## src/rtl/frame_serializer_if.sv

```systemverilog
// Byte-in / serial-out bundle for frame_serializer: producer handshake plus frame status.
// The DUT takes the slave view; the producer/observer takes the master view.
interface frame_serializer_if;
    logic [7:0] din_byte;
    logic       din_valid;
    logic       din_ready;
    logic       dout;
    logic       frame_active;
    logic       frame_done;
    logic [7:0] underrun_cnt;

    modport slave (
        input  din_byte,
        input  din_valid,
        output din_ready,
        output dout,
        output frame_active,
        output frame_done,
        output underrun_cnt
    );

    modport master (
        output din_byte,
        output din_valid,
        input  din_ready,
        input  dout,
        input  frame_active,
        input  frame_done,
        input  underrun_cnt
    );
endinterface

```

## src/rtl/frame_serializer.sv

```systemverilog
// Serialises payload bytes into framed 10-bit words: SYNC_LEN ones, WORDS_PER_FRAME data
// words {byte,2'b00} MSB first, then GAP_LEN zeros. A one-byte hold register buffers the producer.
//
// state | meaning
// ------+--------------------------------------------------------------
// IDLE  | DOUT=0, waiting for a held byte to start a frame
// SYNC  | DOUT=1 for SYNC_LEN cycles; first word loads on the last one
// DATA  | shifting words out MSB first, next word loads after bit 0
// GAP   | DOUT=0 for GAP_LEN cycles; FRAME_DONE pulses on the first
module frame_serializer #(
    parameter int unsigned WORDS_PER_FRAME = 90,
    parameter int unsigned SYNC_LEN        = 10,
    parameter int unsigned GAP_LEN         = 4
) (
    input  logic                  clk_30mhz_i,
    input  logic                  rst_i,
    frame_serializer_if.slave     bus
);

    localparam int unsigned PH_MAX_SG = (SYNC_LEN > GAP_LEN) ? SYNC_LEN : GAP_LEN;
    localparam int unsigned PH_MAX    = (PH_MAX_SG > 10) ? PH_MAX_SG : 10;
    localparam int unsigned PH_W      = $clog2(PH_MAX + 1);
    localparam int unsigned WD_W      = $clog2(WORDS_PER_FRAME + 1);

    localparam logic [PH_W-1:0] SYNC_LAST = PH_W'(SYNC_LEN - 1);
    localparam logic [PH_W-1:0] BIT_LAST  = PH_W'(9);
    localparam logic [PH_W-1:0] GAP_LAST  = PH_W'(GAP_LEN - 1);
    localparam logic [WD_W-1:0] WORD_LAST = WD_W'(WORDS_PER_FRAME - 1);

    typedef enum logic [1:0] {
        ST_IDLE,
        ST_SYNC,
        ST_DATA,
        ST_GAP
    } state_t;

    state_t          state_q, state_d;
    logic [PH_W-1:0] phase_q, phase_d;
    logic [WD_W-1:0] word_q,  word_d;
    // Bit 9 of each word goes straight to dout_q at load, so only the remaining 9 bits are kept.
    logic [8:0]      shift_q, shift_d;
    logic            dout_q,  dout_d;
    logic            done_q,  done_d;
    logic [7:0]      under_q, under_d;
    logic [7:0]      hold_q,  hold_d;
    logic            hold_full_q, hold_full_d;
    logic            ready_q, ready_d;

    logic            xfer;
    logic            load;
    logic            start_frame;
    logic [9:0]      word_next;

    assign xfer = bus.din_valid & ready_q;

    always_ff @(posedge clk_30mhz_i or posedge rst_i) begin
        if (rst_i) begin
            state_q     <= ST_IDLE;
            phase_q     <= '0;
            word_q      <= '0;
            shift_q     <= '0;
            dout_q      <= 1'b0;
            done_q      <= 1'b0;
            under_q     <= 8'd0;
            hold_q      <= 8'd0;
            hold_full_q <= 1'b0;
            ready_q     <= 1'b0;
        end else begin
            state_q     <= state_d;
            phase_q     <= phase_d;
            word_q      <= word_d;
            shift_q     <= shift_d;
            dout_q      <= dout_d;
            done_q      <= done_d;
            under_q     <= under_d;
            hold_q      <= hold_d;
            hold_full_q <= hold_full_d;
            ready_q     <= ready_d;
        end
    end

    always_comb begin
        state_d     = state_q;
        phase_d     = phase_q;
        word_d      = word_q;
        shift_d     = shift_q;
        dout_d      = 1'b0;
        done_d      = 1'b0;
        under_d     = under_q;
        hold_d      = hold_q;
        hold_full_d = hold_full_q;
        start_frame = 1'b0;
        load        = 1'b0;
        word_next   = 10'd0;

        case (state_q)
            ST_IDLE: begin
                start_frame = hold_full_q;
            end
            ST_SYNC: begin
                dout_d = 1'b1;
                if (phase_q == SYNC_LAST) begin
                    load    = 1'b1;
                    state_d = ST_DATA;
                    phase_d = '0;
                end else begin
                    phase_d = phase_q + PH_W'(1);
                end
            end
            ST_DATA: begin
                if (phase_q == BIT_LAST) begin
                    phase_d = '0;
                    if (word_q == WORD_LAST) begin
                        state_d = ST_GAP;
                        done_d  = 1'b1;
                    end else begin
                        load   = 1'b1;
                        word_d = word_q + WD_W'(1);
                    end
                end else begin
                    phase_d = phase_q + PH_W'(1);
                    shift_d = {shift_q[7:0], 1'b0};
                    dout_d  = shift_q[8];
                end
            end
            ST_GAP: begin
                if (phase_q == GAP_LAST) begin
                    state_d = ST_IDLE;
                    phase_d = '0;
                    // Leaving the gap with a byte waiting starts the next frame with no idle bit.
                    start_frame = hold_full_q;
                end else begin
                    phase_d = phase_q + PH_W'(1);
                end
            end
            default: begin
                state_d = ST_IDLE;
            end
        endcase

        if (start_frame) begin
            state_d = ST_SYNC;
            phase_d = '0;
            word_d  = '0;
            dout_d  = 1'b1;
            under_d = 8'd0;
        end

        if (load) begin
            if (hold_full_q) begin
                word_next   = {hold_q, 2'b00};
                hold_full_d = 1'b0;
            end else begin
                word_next = 10'd0;
                if (under_q != 8'hFF) begin
                    under_d = under_q + 8'd1;
                end
            end
            shift_d = word_next[8:0];
            dout_d  = word_next[9];
        end

        if (xfer) begin
            hold_full_d = 1'b1;
            hold_d      = bus.din_byte;
        end
    end

    assign ready_d = ~hold_full_d;

    assign bus.din_ready    = ready_q;
    assign bus.dout         = dout_q;
    assign bus.frame_active = (state_q == ST_SYNC) || (state_q == ST_DATA);
    assign bus.frame_done   = done_q;
    assign bus.underrun_cnt = under_q;

endmodule

```

## src/flat_wrapper.sv

```systemverilog
// flat-port wrapper written by rule: the top's interface ports become plain ports
module frame_serializer_flat 
#(
    parameter int unsigned WORDS_PER_FRAME = 90,
    parameter int unsigned SYNC_LEN        = 10,
    parameter int unsigned GAP_LEN         = 4
)
  (clk_30mhz_i, rst_i, bus_din_byte, bus_din_valid, bus_din_ready, bus_dout, bus_frame_active, bus_frame_done, bus_underrun_cnt);
  frame_serializer_if bus_i ();
  input  logic clk_30mhz_i;
  input  logic rst_i;
  input wire logic [$bits(bus_i.din_byte)-1:0] bus_din_byte;
  input wire logic [$bits(bus_i.din_valid)-1:0] bus_din_valid;
  output wire logic [$bits(bus_i.din_ready)-1:0] bus_din_ready;
  output wire logic [$bits(bus_i.dout)-1:0] bus_dout;
  output wire logic [$bits(bus_i.frame_active)-1:0] bus_frame_active;
  output wire logic [$bits(bus_i.frame_done)-1:0] bus_frame_done;
  output wire logic [$bits(bus_i.underrun_cnt)-1:0] bus_underrun_cnt;
  assign bus_i.din_byte = bus_din_byte;
  assign bus_i.din_valid = bus_din_valid;
  assign bus_din_ready = bus_i.din_ready;
  assign bus_dout = bus_i.dout;
  assign bus_frame_active = bus_i.frame_active;
  assign bus_frame_done = bus_i.frame_done;
  assign bus_underrun_cnt = bus_i.underrun_cnt;
  frame_serializer #(.WORDS_PER_FRAME(WORDS_PER_FRAME), .SYNC_LEN(SYNC_LEN), .GAP_LEN(GAP_LEN)) u_core (.clk_30mhz_i(clk_30mhz_i), .rst_i(rst_i), .bus(bus_i));
endmodule
```

## config.mk

```make
export PLATFORM = asap7
export DESIGN_NAME = frame_serializer_flat
export DESIGN_NICKNAME = d
export VERILOG_FILES = /design/src/rtl/frame_serializer_if.sv /design/src/rtl/frame_serializer.sv /design/src/flat_wrapper.sv
export SDC_FILE = /design/constraint.sdc
export NUM_CORES = 1
export LEC_CHECK = 0
export BUFFER_PORTS_ARGS = -buffer_cell BUFx2_ASAP7_75t_R
export CORE_MARGIN = 1.2
export CORE_UTILIZATION = 31
export CORNER = TC
export CTS_BUF_LIST = BUFx8_ASAP7_75t_R
export CTS_CLUSTER_DIAMETER = 10
export DETAILED_ROUTE_END_ITERATION = 10
export GPL_TIMING_DRIVEN = 0
export PLACE_DENSITY = 0.47
export SLEW_MARGIN = 20
export SYNTH_ARGS = -nofsm -noshare
export SYNTH_HDL_FRONTEND = slang
export SYNTH_SLANG_ARGS = --single-unit
```

## constraint.sdc

```tcl
# times in ps, capacitances in fF
create_clock -name clk_30mhz_i -period 740 [get_ports clk_30mhz_i]
set_input_delay 0 -clock clk_30mhz_i [delete_from_list [all_inputs] [get_ports clk_30mhz_i]]
set_output_delay 0 -clock clk_30mhz_i [all_outputs]
set_load 1 [all_outputs]
```

==> impl_metrics.env, run 1 <==
export IMPL_fin_crit_ps=318
export IMPL_drv_cap=0
export IMPL_drtIter0Drc=17
export IMPL_port_buffer_count=22
export IMPL_wl_m3_um=256
export IMPL_synth_area_sq_um=30.1
export IMPL_synth_most_common_cell="DFFASRHQNx1"
export IMPL_postCtsSetupBuffers=0
export IMPL_die_x_um=12.2
export IMPL_slew_headroom_pct=75.2
export IMPL_cts_root_buf="BUFx8"
export IMPL_rows=35
export IMPL_vias=2019
export IMPL_cts_buffer_depth=2
export IMPL_path_max_fanout=5
export IMPL_first_pass_iters=3
export IMPL_clock_latency_ps=48
export IMPL_grt_pass1_vias=1975
export IMPL_powerDensity_nw_per_um2=3220
export IMPL_yosys_area_top_type="DFFASRHQNx1"
export IMPL_grt_ovfl_total=0
export IMPL_drive_above_1_share_pct=36.6
export IMPL_ys_ff_latch=40
export IMPL_area_growth_syn_to_layout_pct=28.1
export IMPL_rr_startpoint="u_core.phase_q[2]"
export IMPL_dp_hpwl_um=393
export IMPL_peakVddDrop_mv=0.845
export IMPL_fill_cells=483
export IMPL_numCtsBuffers=5
export IMPL_async_flop_share_pct=100
export IMPL_setup_viol_count_final=0
export IMPL_status="completed"
export IMPL_cts_tree="built"
export IMPL_routedLengthm2_um=236
export IMPL_seqCellArea_sq_um=15.2
export IMPL_vias_per_cell=5.58
export IMPL_drv_slew=0
export IMPL_clkSinkCount=40
export IMPL_endpoint_kind="flop"
export IMPL_wl_per_cell_um=1.49
export IMPL_multi_input_comb_area_sq_um=13.2
export IMPL_grt_pass1_wl_um=894
export IMPL_die_h_um=12.2
export IMPL_core_sq_um=92.4
export IMPL_wirelength_um=539
export IMPL_start_util_pct=32.5
export IMPL_r2r_end="u_core.word_q[6]"
export IMPL_worst_slew_pin_slew_ps=79.5
export IMPL_synth_cell_types=27
export IMPL_start_kind="flop"
export IMPL_yosys_warnings=1
export IMPL_ys_seq_area_share_pct=50.4
export IMPL_p_leak_nw=29.8
export IMPL_grt_use_total_pct=4.61
export IMPL_drtAntennaViolNets=0
export IMPL_fin_crit_sh_pct=42.9
export IMPL_synth_area_top_cells="DFFASRHQNx1 (50%), OA21x2 (7.1%), NAND2x1 (4.9%), AND3x1 (4.1%), OAI21x1 (3.9%)"
export IMPL_crit_path_end="u_core.word_q[6]"
export IMPL_synthCells=200
export IMPL_gp_congestion=0.519
export IMPL_route_m4_wl_um=25
export IMPL_cp_arrival_ps=348
export IMPL_r2r_setup_slack_ps=422
export IMPL_finClkSkew_ps=2.64
export IMPL_tns_ps=0
export IMPL_avgSynthCellArea_sq_um=0.150
export IMPL_critPathKind="reg -> reg"
export IMPL_synth_top_area_share_pct=50.4
export IMPL_htree_levels=2
export IMPL_rsz0062_at_grt="false"
export IMPL_max_freq_mhz=3150
export IMPL_grt_max_degree=20
export IMPL_pin_count=23
export IMPL_path_clk_slew_ps=17
export IMPL_hold_class="in -> async"
export IMPL_diodes=0
export IMPL_whs_ps=3.25
export IMPL_rr_worst_depth=6
export IMPL_synth_flop_cell="DFFASRHQNx1"
export IMPL_layout_nets=302
export IMPL_ctsResizeCount=0
export IMPL_critPathLaunch="u_core.phase_q[2]"
export IMPL_final_hold_viol_count=0
export IMPL_route_detailed_drc=0
export IMPL_fp_dieArea_sq_um=150
export IMPL_total_power_mw=0.124
export IMPL_worstPathRequired_ps=770
export IMPL_synth_commonest_cells="DFFASRHQNx1 (40), INVx1 (24), OA21x2 (21), NAND2x1 (17), AND3x1 (14)"
kinds of logic (layout without fill, tap and decap cells):
| kind of cell | after synthesis | after routing | share of synthesized area [%] |
|---|---|---|---|
| buf+inv | 32 | 85 | 5.38 |
| flops | 40 | 40 | 50.4 |
| xor+xnor | 5 | 5 | 2.67 |
| other cells | 1 | 40 | 0.145 |
| simple gates | 65 | 65 | 19.4 |
| compound gates | 57 | 57 | 22.0 |
state kept, by name, summed over array words and instances (netlist names):
name,flops
u_core.word_q,7
u_core.bus.din_ready,1
u_core.state_q,2
u_core.bus.frame_done,1
u_core.hold_q,8
u_core.shift_q,7
u_core.hold_full_q,1
u_core.bus.underrun_cnt,8
u_core.bus.dout,1
u_core.phase_q,4
layout make-up:
class,instances,area share [%]
clock inverter,3,0.568
timing repair buffer,45,9.35
clock buffer,5,2.27
multi-input combinational,127,34.4
tap,70,5.30
inverter,25,2.91
buffer,7,1.32
sequential,40,39.4
tie,40,4.54
how the worst min path moves through the flow:
| stage | to | start | slack [ps] | depth (start not counted) |
|---|---|---|---|---|
| after floorplan | u_core.hold_q[7] | bus_din_byte[7] | 11 | 1 |
| after global placement | u_core.hold_q[4] | bus_din_byte[4] | 27 | 2 |
| after detailed placement | u_core.shift_q[6] | rst_i | 10 | 2 |
| after CTS | u_core.shift_q[7] | rst_i | 3 | 5 |
| after global routing | u_core.shift_q[7] | rst_i | 5 | 5 |
| final | u_core.hold_q[6] | rst_i | 3 | 5 |
stage by stage:
step	instance area (sq um)	util, %	cells	setup WS (ps)
final	38.5	41.7	362	422
after detailed placement	35.9	38.9	333	426
after floorplan	31.8	-	239	444
after CTS	38.5	41.7	362	424
after global placement	35.4	38.3	331	426
after global routing	38.5	41.7	362	412
routing by layer:
layer  part of all wire [%]  vias up  track usage (%)
M7                        0        -                0
M6                        0        0                0
M5                      3.9        0             1.54
M4                      4.6       21             1.33
M3                       47       68             8.97
M2                       44     1110             10.7
M1                        -      820                -
cells in the final DEF (no fill, tap or decap), drive strengths merged, types with 4 or more instances in the layout:
| cell type | synthesis | routed |
|---|---|---|
| OR4 | 4 | 4 |
| OAI21 | 10 | 10 |
| OR3 | 8 | 8 |
| DFFASRHQN | 40 | 40 |
| INV | 25 | 28 |
| OR2 | 6 | 6 |
| BUF | 7 | 57 |
| NAND2 | 17 | 17 |
| AND3 | 15 | 15 |
| AO21 | 9 | 9 |
| AOI211 | 6 | 6 |
| AND2 | 8 | 8 |
| OA21 | 21 | 21 |
| TIEHI | 1 | 40 |
report_power, final:
group,leakage (nW),switching (mW),internal [mW]
clock network,1.42,0.0230,0.0246
registers,6.38,0.00391,0.0514
logic,22.0,0.0100,0.0112
total,29.8,0.0369,0.0871
critical path, cell delays in order, from the launching register on:
cell and delay [ps]:
DFFASRHQNx1 76, INVx2 13, OR4x1 47, OR4x1 57, OR5x1 61, NAND2x1 15, AND3x2 29
what timing repair did:
item,CTS,global route
hold buffers,21,0
endpoints found under the hold margin,35,0
endpoints found under the setup margin,0,0
Note: power is estimated with default switching activity, not from simulation.
==> run 2: changes to the inputs <==
ABC_AREA = 1   (was not set)
clock period = 330 ps   (was 740 ps; I/O delays follow)
==> impl_metrics.env, run 2 <==
export IMPL_clock_latency_ps=49
export IMPL_layout_commonest_cell="NOR2x1"
export IMPL_endpoint_kind="flop"
export IMPL_finClkSkew_ps=3.21
export IMPL_avgSynthCellArea_sq_um=0.136
export IMPL_fin_cells=441
export IMPL_cp_arrival_ps=336
export IMPL_routedLengthm2_um=302
export IMPL_cts_buffer_depth=2
export IMPL_max_stage_delay_ps=84
export IMPL_crit_path_end="u_core.shift_q[3]"
export IMPL_route_m4_wl_um=33
export IMPL_drv_slew=0
export IMPL_synth_area_top_cells="DFFASRHQNx1 (41%), NOR2x1 (12%), NAND2x1 (8.7%), AOI21x1 (5.3%), OAI21x1 (5.3%)"
export IMPL_critPathLaunch="u_core.phase_q[0]"
export IMPL_synth_flop_cell="DFFASRHQNx1"
export IMPL_fill_cells=620
export IMPL_drtIter0Drc=21
export IMPL_crit_family="simple AND/OR/NAND/NOR gates"
export IMPL_final_hold_viol_count=0
export IMPL_critPathKind="reg -> reg"
export IMPL_drtAntennaViolNets=0
export IMPL_rr_startpoint="u_core.phase_q[0]"
export IMPL_drive_above_1_share_pct=25.1
export IMPL_core_sq_um=114
export IMPL_synth_most_common_cell="NOR2x1"
export IMPL_fin_crit_ps=306
export IMPL_dp_hpwl_um=481
export IMPL_wl_m3_um=298
export IMPL_fin_crit_sh_pct=92.6
export IMPL_grt_ovfl_total=0
export IMPL_route_detailed_drc=0
export IMPL_setup_viol_count_final=0
export IMPL_synth_top_area_share_pct=40.9
export IMPL_grt_pass1_vias=2391
export IMPL_grt_pass1_wl_um=1100
export IMPL_rsz0062_at_grt="false"
export IMPL_grt_max_degree=22
export IMPL_first_pass_iters=3
export IMPL_synth_xor_area_share_pct=3.46
export IMPL_powerDensity_nw_per_um2=14500
export IMPL_path_cells="NOR2x2 > INVx2 > NOR2x2 > NAND2x2 > OAI21x1 > BUFx6f > NOR2x2 > NOR2x1 > AOI21x1"
export IMPL_ctsResizeCount=0
export IMPL_path_buf_inv=2
export IMPL_rr_worst_depth=9
export IMPL_seqCellArea_sq_um=15.2
export IMPL_cpMostUsedCell="NOR2x2"
export IMPL_wirelength_um=652
export IMPL_ys_seq_area_share_pct=40.9
export IMPL_cts_tree="built"
export IMPL_path_depth=9
export IMPL_die_x_um=13.3
export IMPL_r2r_setup_slack_ps=24
export IMPL_ys_ff_latch=40
export IMPL_synth_comb_area_leader="simple AND/OR/NAND/NOR gates"
export IMPL_diodes=0
export IMPL_r2r_end="u_core.shift_q[3]"
export IMPL_wl_per_cell_um=1.48
export IMPL_gp_congestion=0.506
export IMPL_htree_levels=2
export IMPL_clkSinkCount=40
export IMPL_max_freq_mhz=3270
export IMPL_peakVddDrop_mv=5.60
export IMPL_path_clk_slew_ps=18
export IMPL_worst_slew_pin_slew_ps=103
export IMPL_hold_class="in -> reg"
export IMPL_path_max_fanout=10
export IMPL_layout_common_cells="NOR2x1 (51), BUFx2 (45), DFFASRHQNx1 (40), TIEHIx1 (40), NAND2x1 (37)"
export IMPL_synthCells=273
export IMPL_slowest_stage="DFFASRHQNx1"
export IMPL_yosys_warnings=1
export IMPL_synth_commonest_cells="NOR2x1 (51), DFFASRHQNx1 (40), NAND2x1 (37), INVx1 (33)"
export IMPL_synth_compound_area_share_pct=16.0
export IMPL_fin_util_pct=39.8
export IMPL_drv_cap=0
export IMPL_worstPathRequired_ps=360
export IMPL_total_power_mw=0.659
export IMPL_vias=2406
export IMPL_numCtsBuffers=5
export IMPL_die_h_um=13.3
export IMPL_vias_per_cell=5.46
export IMPL_start_kind="flop"
export IMPL_fp_dieArea_sq_um=178
export IMPL_async_flop_share_pct=100
export IMPL_rows=39
export IMPL_tns_ps=0
export IMPL_start_util_pct=32.4
export IMPL_synth_adder_area_share_pct=0
export IMPL_status="completed"
export IMPL_hold_depth=4
export IMPL_dp_cells=413
export IMPL_port_buffer_count=22
export IMPL_cts_root_buf="BUFx8"
export IMPL_slew_headroom_pct=67.7
export IMPL_synth_area_sq_um=37.1
export IMPL_synthSimpleGateAreaFrac_pct=33.3
export IMPL_p_leak_nw=31.7
export IMPL_synth_cell_types=24
export IMPL_yosys_area_top_type="DFFASRHQNx1"
export IMPL_multi_input_comb_area_sq_um=19.6
export IMPL_grt_use_total_pct=4.75
export IMPL_pin_count=23
export IMPL_layout_nets=374
export IMPL_area_growth_syn_to_layout_pct=22.7
## run 2: how the worst min path moves through the flow
| stage | slack [ps] | endpoint | start |
|---|---|---|---|
| after floorplan | 8 | u_core.hold_q[0] | bus_din_byte[0] |
| after global placement | 25 | u_core.hold_q[0] | bus_din_byte[0] |
| after detailed placement | 25 | u_core.hold_q[5] | bus_din_byte[5] |
| after CTS | 1 | u_core.bus.din_ready | bus_din_valid |
| after global routing | 1 | u_core.hold_full_q | bus_din_valid |
| final | 0.4 | u_core.bus.din_ready | bus_din_valid |
## run 2: stage by stage
step	hold WS [ps]	setup slack [ps]	cell area, sq um
3_5_place_dp	25.2	18.1	42.9
2_1_floorplan	7.90	43.3	38.8
4_1_cts	0.967	22.1	45.5
3_3_place_gp	24.8	16.5	42.7
6_report	0.404	24.3	45.5
5_1_grt	1.10	9.46	45.5
## run 2: repair_timing
item,4_1_cts,5_1_grt
hold buffers,21,0
hold endpoints to repair,28,0
setup buffers,0,0
## run 2: layout make-up
class | instances | area share [%]
Timing Repair Buffer | 44 | 7.47
Multi-Input combinational cell | 187 | 43.0
Clock buffer | 5 | 1.92
Tie cell | 40 | 3.85
Buffer | 5 | 1.03
Clock inverter | 2 | 0.321
Tap cell | 78 | 5.00
Inverter | 40 | 4.10
Sequential cell | 40 | 33.3
## run 2: per-layer routing
metal	global-route usage [%]	part of all wire, %
M2	11.4	46
M3	8.90	46
M4	1.62	5.1
M5	1.41	2.6
M6	0	0
M7	0	0
## run 2: kinds of logic after synthesis
| kind of cell | Yosys count |
|---|---|
| XOR/XNOR | 8 |
| buffers and inverters | 45 |
| flip-flops | 40 |
| AO/OA/AOI/OAI | 54 |
| AND/OR/NAND/NOR | 125 |
| other | 1 |
## run 2: tightest hold or removal path, stage by stage
cell    delay [ps]
BUFx2           16
AND2x2          23
AO21x2          19
INVx2            6
## run 2: where the power goes
group | switching, mW | leakage (nW) | internal, mW
logic | 0.209 | 23.9 | 0.127
registers | 0.0401 | 6.44 | 0.179
clock network | 0.0514 | 1.35 | 0.0542
total | 0.300 | 31.7 | 0.359
==> run 3: changes to the inputs <==
RECOVER_POWER = 100   (was not set)
==> impl_metrics.env, run 3 (synthesis results as in run 2) <==
export IMPL_status="finished with violations"
export IMPL_violations="negative hold slack"
export IMPL_p_leak_nw=31.2
export IMPL_layout_commonest_cell="NOR2x1"
export IMPL_layout_common_cells="NOR2x1 (53), BUFx2 (46), DFFASRHQNx1 (40), TIEHIx1 (40), NAND2x1 (37)"
export IMPL_vias=2420
export IMPL_diodes=0
export IMPL_place_area_sq_um=42.9
export IMPL_fp_dieArea_sq_um=178
export IMPL_cts_root_buf="BUFx8"
export IMPL_cts_buffer_depth=2
export IMPL_grt_pass1_vias=2391
export IMPL_setup_viol_count_final=0
export IMPL_final_hold_viol_count=1
export IMPL_grt_use_total_pct=4.75
export IMPL_area_growth_syn_to_layout_pct=21.8
export IMPL_total_power_mw=0.656
export IMPL_rows=39
export IMPL_start_kind="flop"
export IMPL_final_area_sq_um=45.2
export IMPL_routedLengthm2_um=304
export IMPL_pin_count=23
export IMPL_core_sq_um=114
export IMPL_clkSinkCount=40
export IMPL_fill_cells=623
export IMPL_drive_above_1_share_pct=24.0
export IMPL_tns_ps=0
export IMPL_path_max_fanout=10
export IMPL_hold_class="in -> reg"
export IMPL_die_x_um=13.3
export IMPL_first_pass_iters=3
export IMPL_numCtsBuffers=5
export IMPL_cts_tree="built"
export IMPL_vias_per_cell=5.49
export IMPL_slew_headroom_pct=41.9
export IMPL_drv_cap=0
export IMPL_route_m4_wl_um=32
export IMPL_start_util_pct=32.4
export IMPL_endpoint_kind="flop"
export IMPL_drtIter0Drc=24
export IMPL_critPathKind="reg -> reg"
export IMPL_grt_max_degree=22
export IMPL_rsz0062_at_grt="false"
export IMPL_wl_m3_um=299
export IMPL_whs_ps=-0.112
export IMPL_drtAntennaViolNets=0
export IMPL_path_clk_slew_ps=19
export IMPL_layout_nets=374
export IMPL_postCtsSetupBuffers=0
export IMPL_worst_slew_pin_slew_ps=186
export IMPL_cp_arrival_ps=337
export IMPL_fin_crit_ps=307
export IMPL_clock_latency_ps=49
export IMPL_r2r_setup_slack_ps=23
export IMPL_max_freq_mhz=3250
export IMPL_die_h_um=13.3
export IMPL_grt_pass1_wl_um=1100
export IMPL_gp_congestion=0.506
export IMPL_drv_slew=0
export IMPL_finClkSkew_ps=3.28
export IMPL_port_buffer_count=22
export IMPL_wl_per_cell_um=1.48
export IMPL_grt_ovfl_total=0
export IMPL_wirelength_um=653
export IMPL_powerDensity_nw_per_um2=14500
export IMPL_route_detailed_drc=0
export IMPL_peakVddDrop_mv=5.59
export IMPL_worstPathRequired_ps=360
export IMPL_fin_crit_sh_pct=93.1
export IMPL_htree_levels=2
export IMPL_dp_hpwl_um=481
-- run 3: what timing repair did --
action                    4_1_cts  5_1_grt
hold endpoints to repair       28        0
resized for setup               0        0
hold buffers                   21        0
-- run 3: power breakdown --
group | switching (mW) | leakage [nW] | internal, mW
sequential | 0.0388 | 6.44 | 0.179
combinational | 0.208 | 23.4 | 0.125
clock | 0.0518 | 1.35 | 0.0542
total | 0.298 | 31.2 | 0.357
-- run 3: path summary, 6_finish.rpt --
path,cells past startpoint,end,from
max in group asynchronous,5,u_core.phase_q[2],rst_i
hold / removal,4,u_core.bus.din_ready,bus_din_valid
setup reg to reg,9,u_core.shift_q[8],u_core.phase_q[0]
hold reg to reg,1,u_core.bus.dout,u_core.hold_q[7]
min in group asynchronous,4,u_core.bus.din_ready,rst_i
setup / recovery,9,u_core.shift_q[8],u_core.phase_q[0]
-- run 3: layout make-up --
| cell class | count | area, sq um | share of cell area [%] |
|---|---|---|---|
| Multi-Input combinational cell | 187 | 19.4 | 43.0 |
| Inverter | 40 | 1.84 | 4.07 |
| Timing Repair Buffer | 44 | 3.21 | 7.10 |
| Tie cell | 40 | 1.75 | 3.87 |
| Clock inverter | 2 | 0.146 | 0.323 |
| Clock buffer | 5 | 0.875 | 1.94 |
| Buffer | 5 | 0.467 | 1.03 |
| Tap cell | 78 | 2.27 | 5.04 |
| Sequential cell | 40 | 15.2 | 33.6 |
-- run 3: metal layers --
metal | part of all wire, % | track usage [%] | vias to the layer above
M7 | 0 | 0 | -
M6 | 0 | 0 | 0
M5 | 2.6 | 1.41 | 0
M4 | 4.9 | 1.62 | 17
M3 | 46 | 8.90 | 52
M2 | 47 | 11.4 | 1360
M1 | - | - | 991
-- run 3: metrics by stage --
step / hold slack (ps) / worst slack (ps) / util (%) / instances
after CTS: 0.967 / 22.1 / 39.8 / 441
after floorplan: 7.90 / 43.3 / - / 312
after global routing: 1.10 / 8.46 / 39.5 / 441
after global placement: 24.8 / 16.5 / 37.3 / 412
final: -0.112 / 22.7 / 39.5 / 441
after detailed placement: 25.2 / 18.1 / 37.6 / 413
-- run 3: worst max-delay path, stage by stage (launching register included) --
cell and delay [ps]:
DFFASRHQNx1 84, NOR2x2 29, INVx2 16, NOR2x2 17
NAND2x2 18, OAI21x1 40, BUFx6f 40, NOR2x1 14
NOR2x1 12, AOI21x1 15
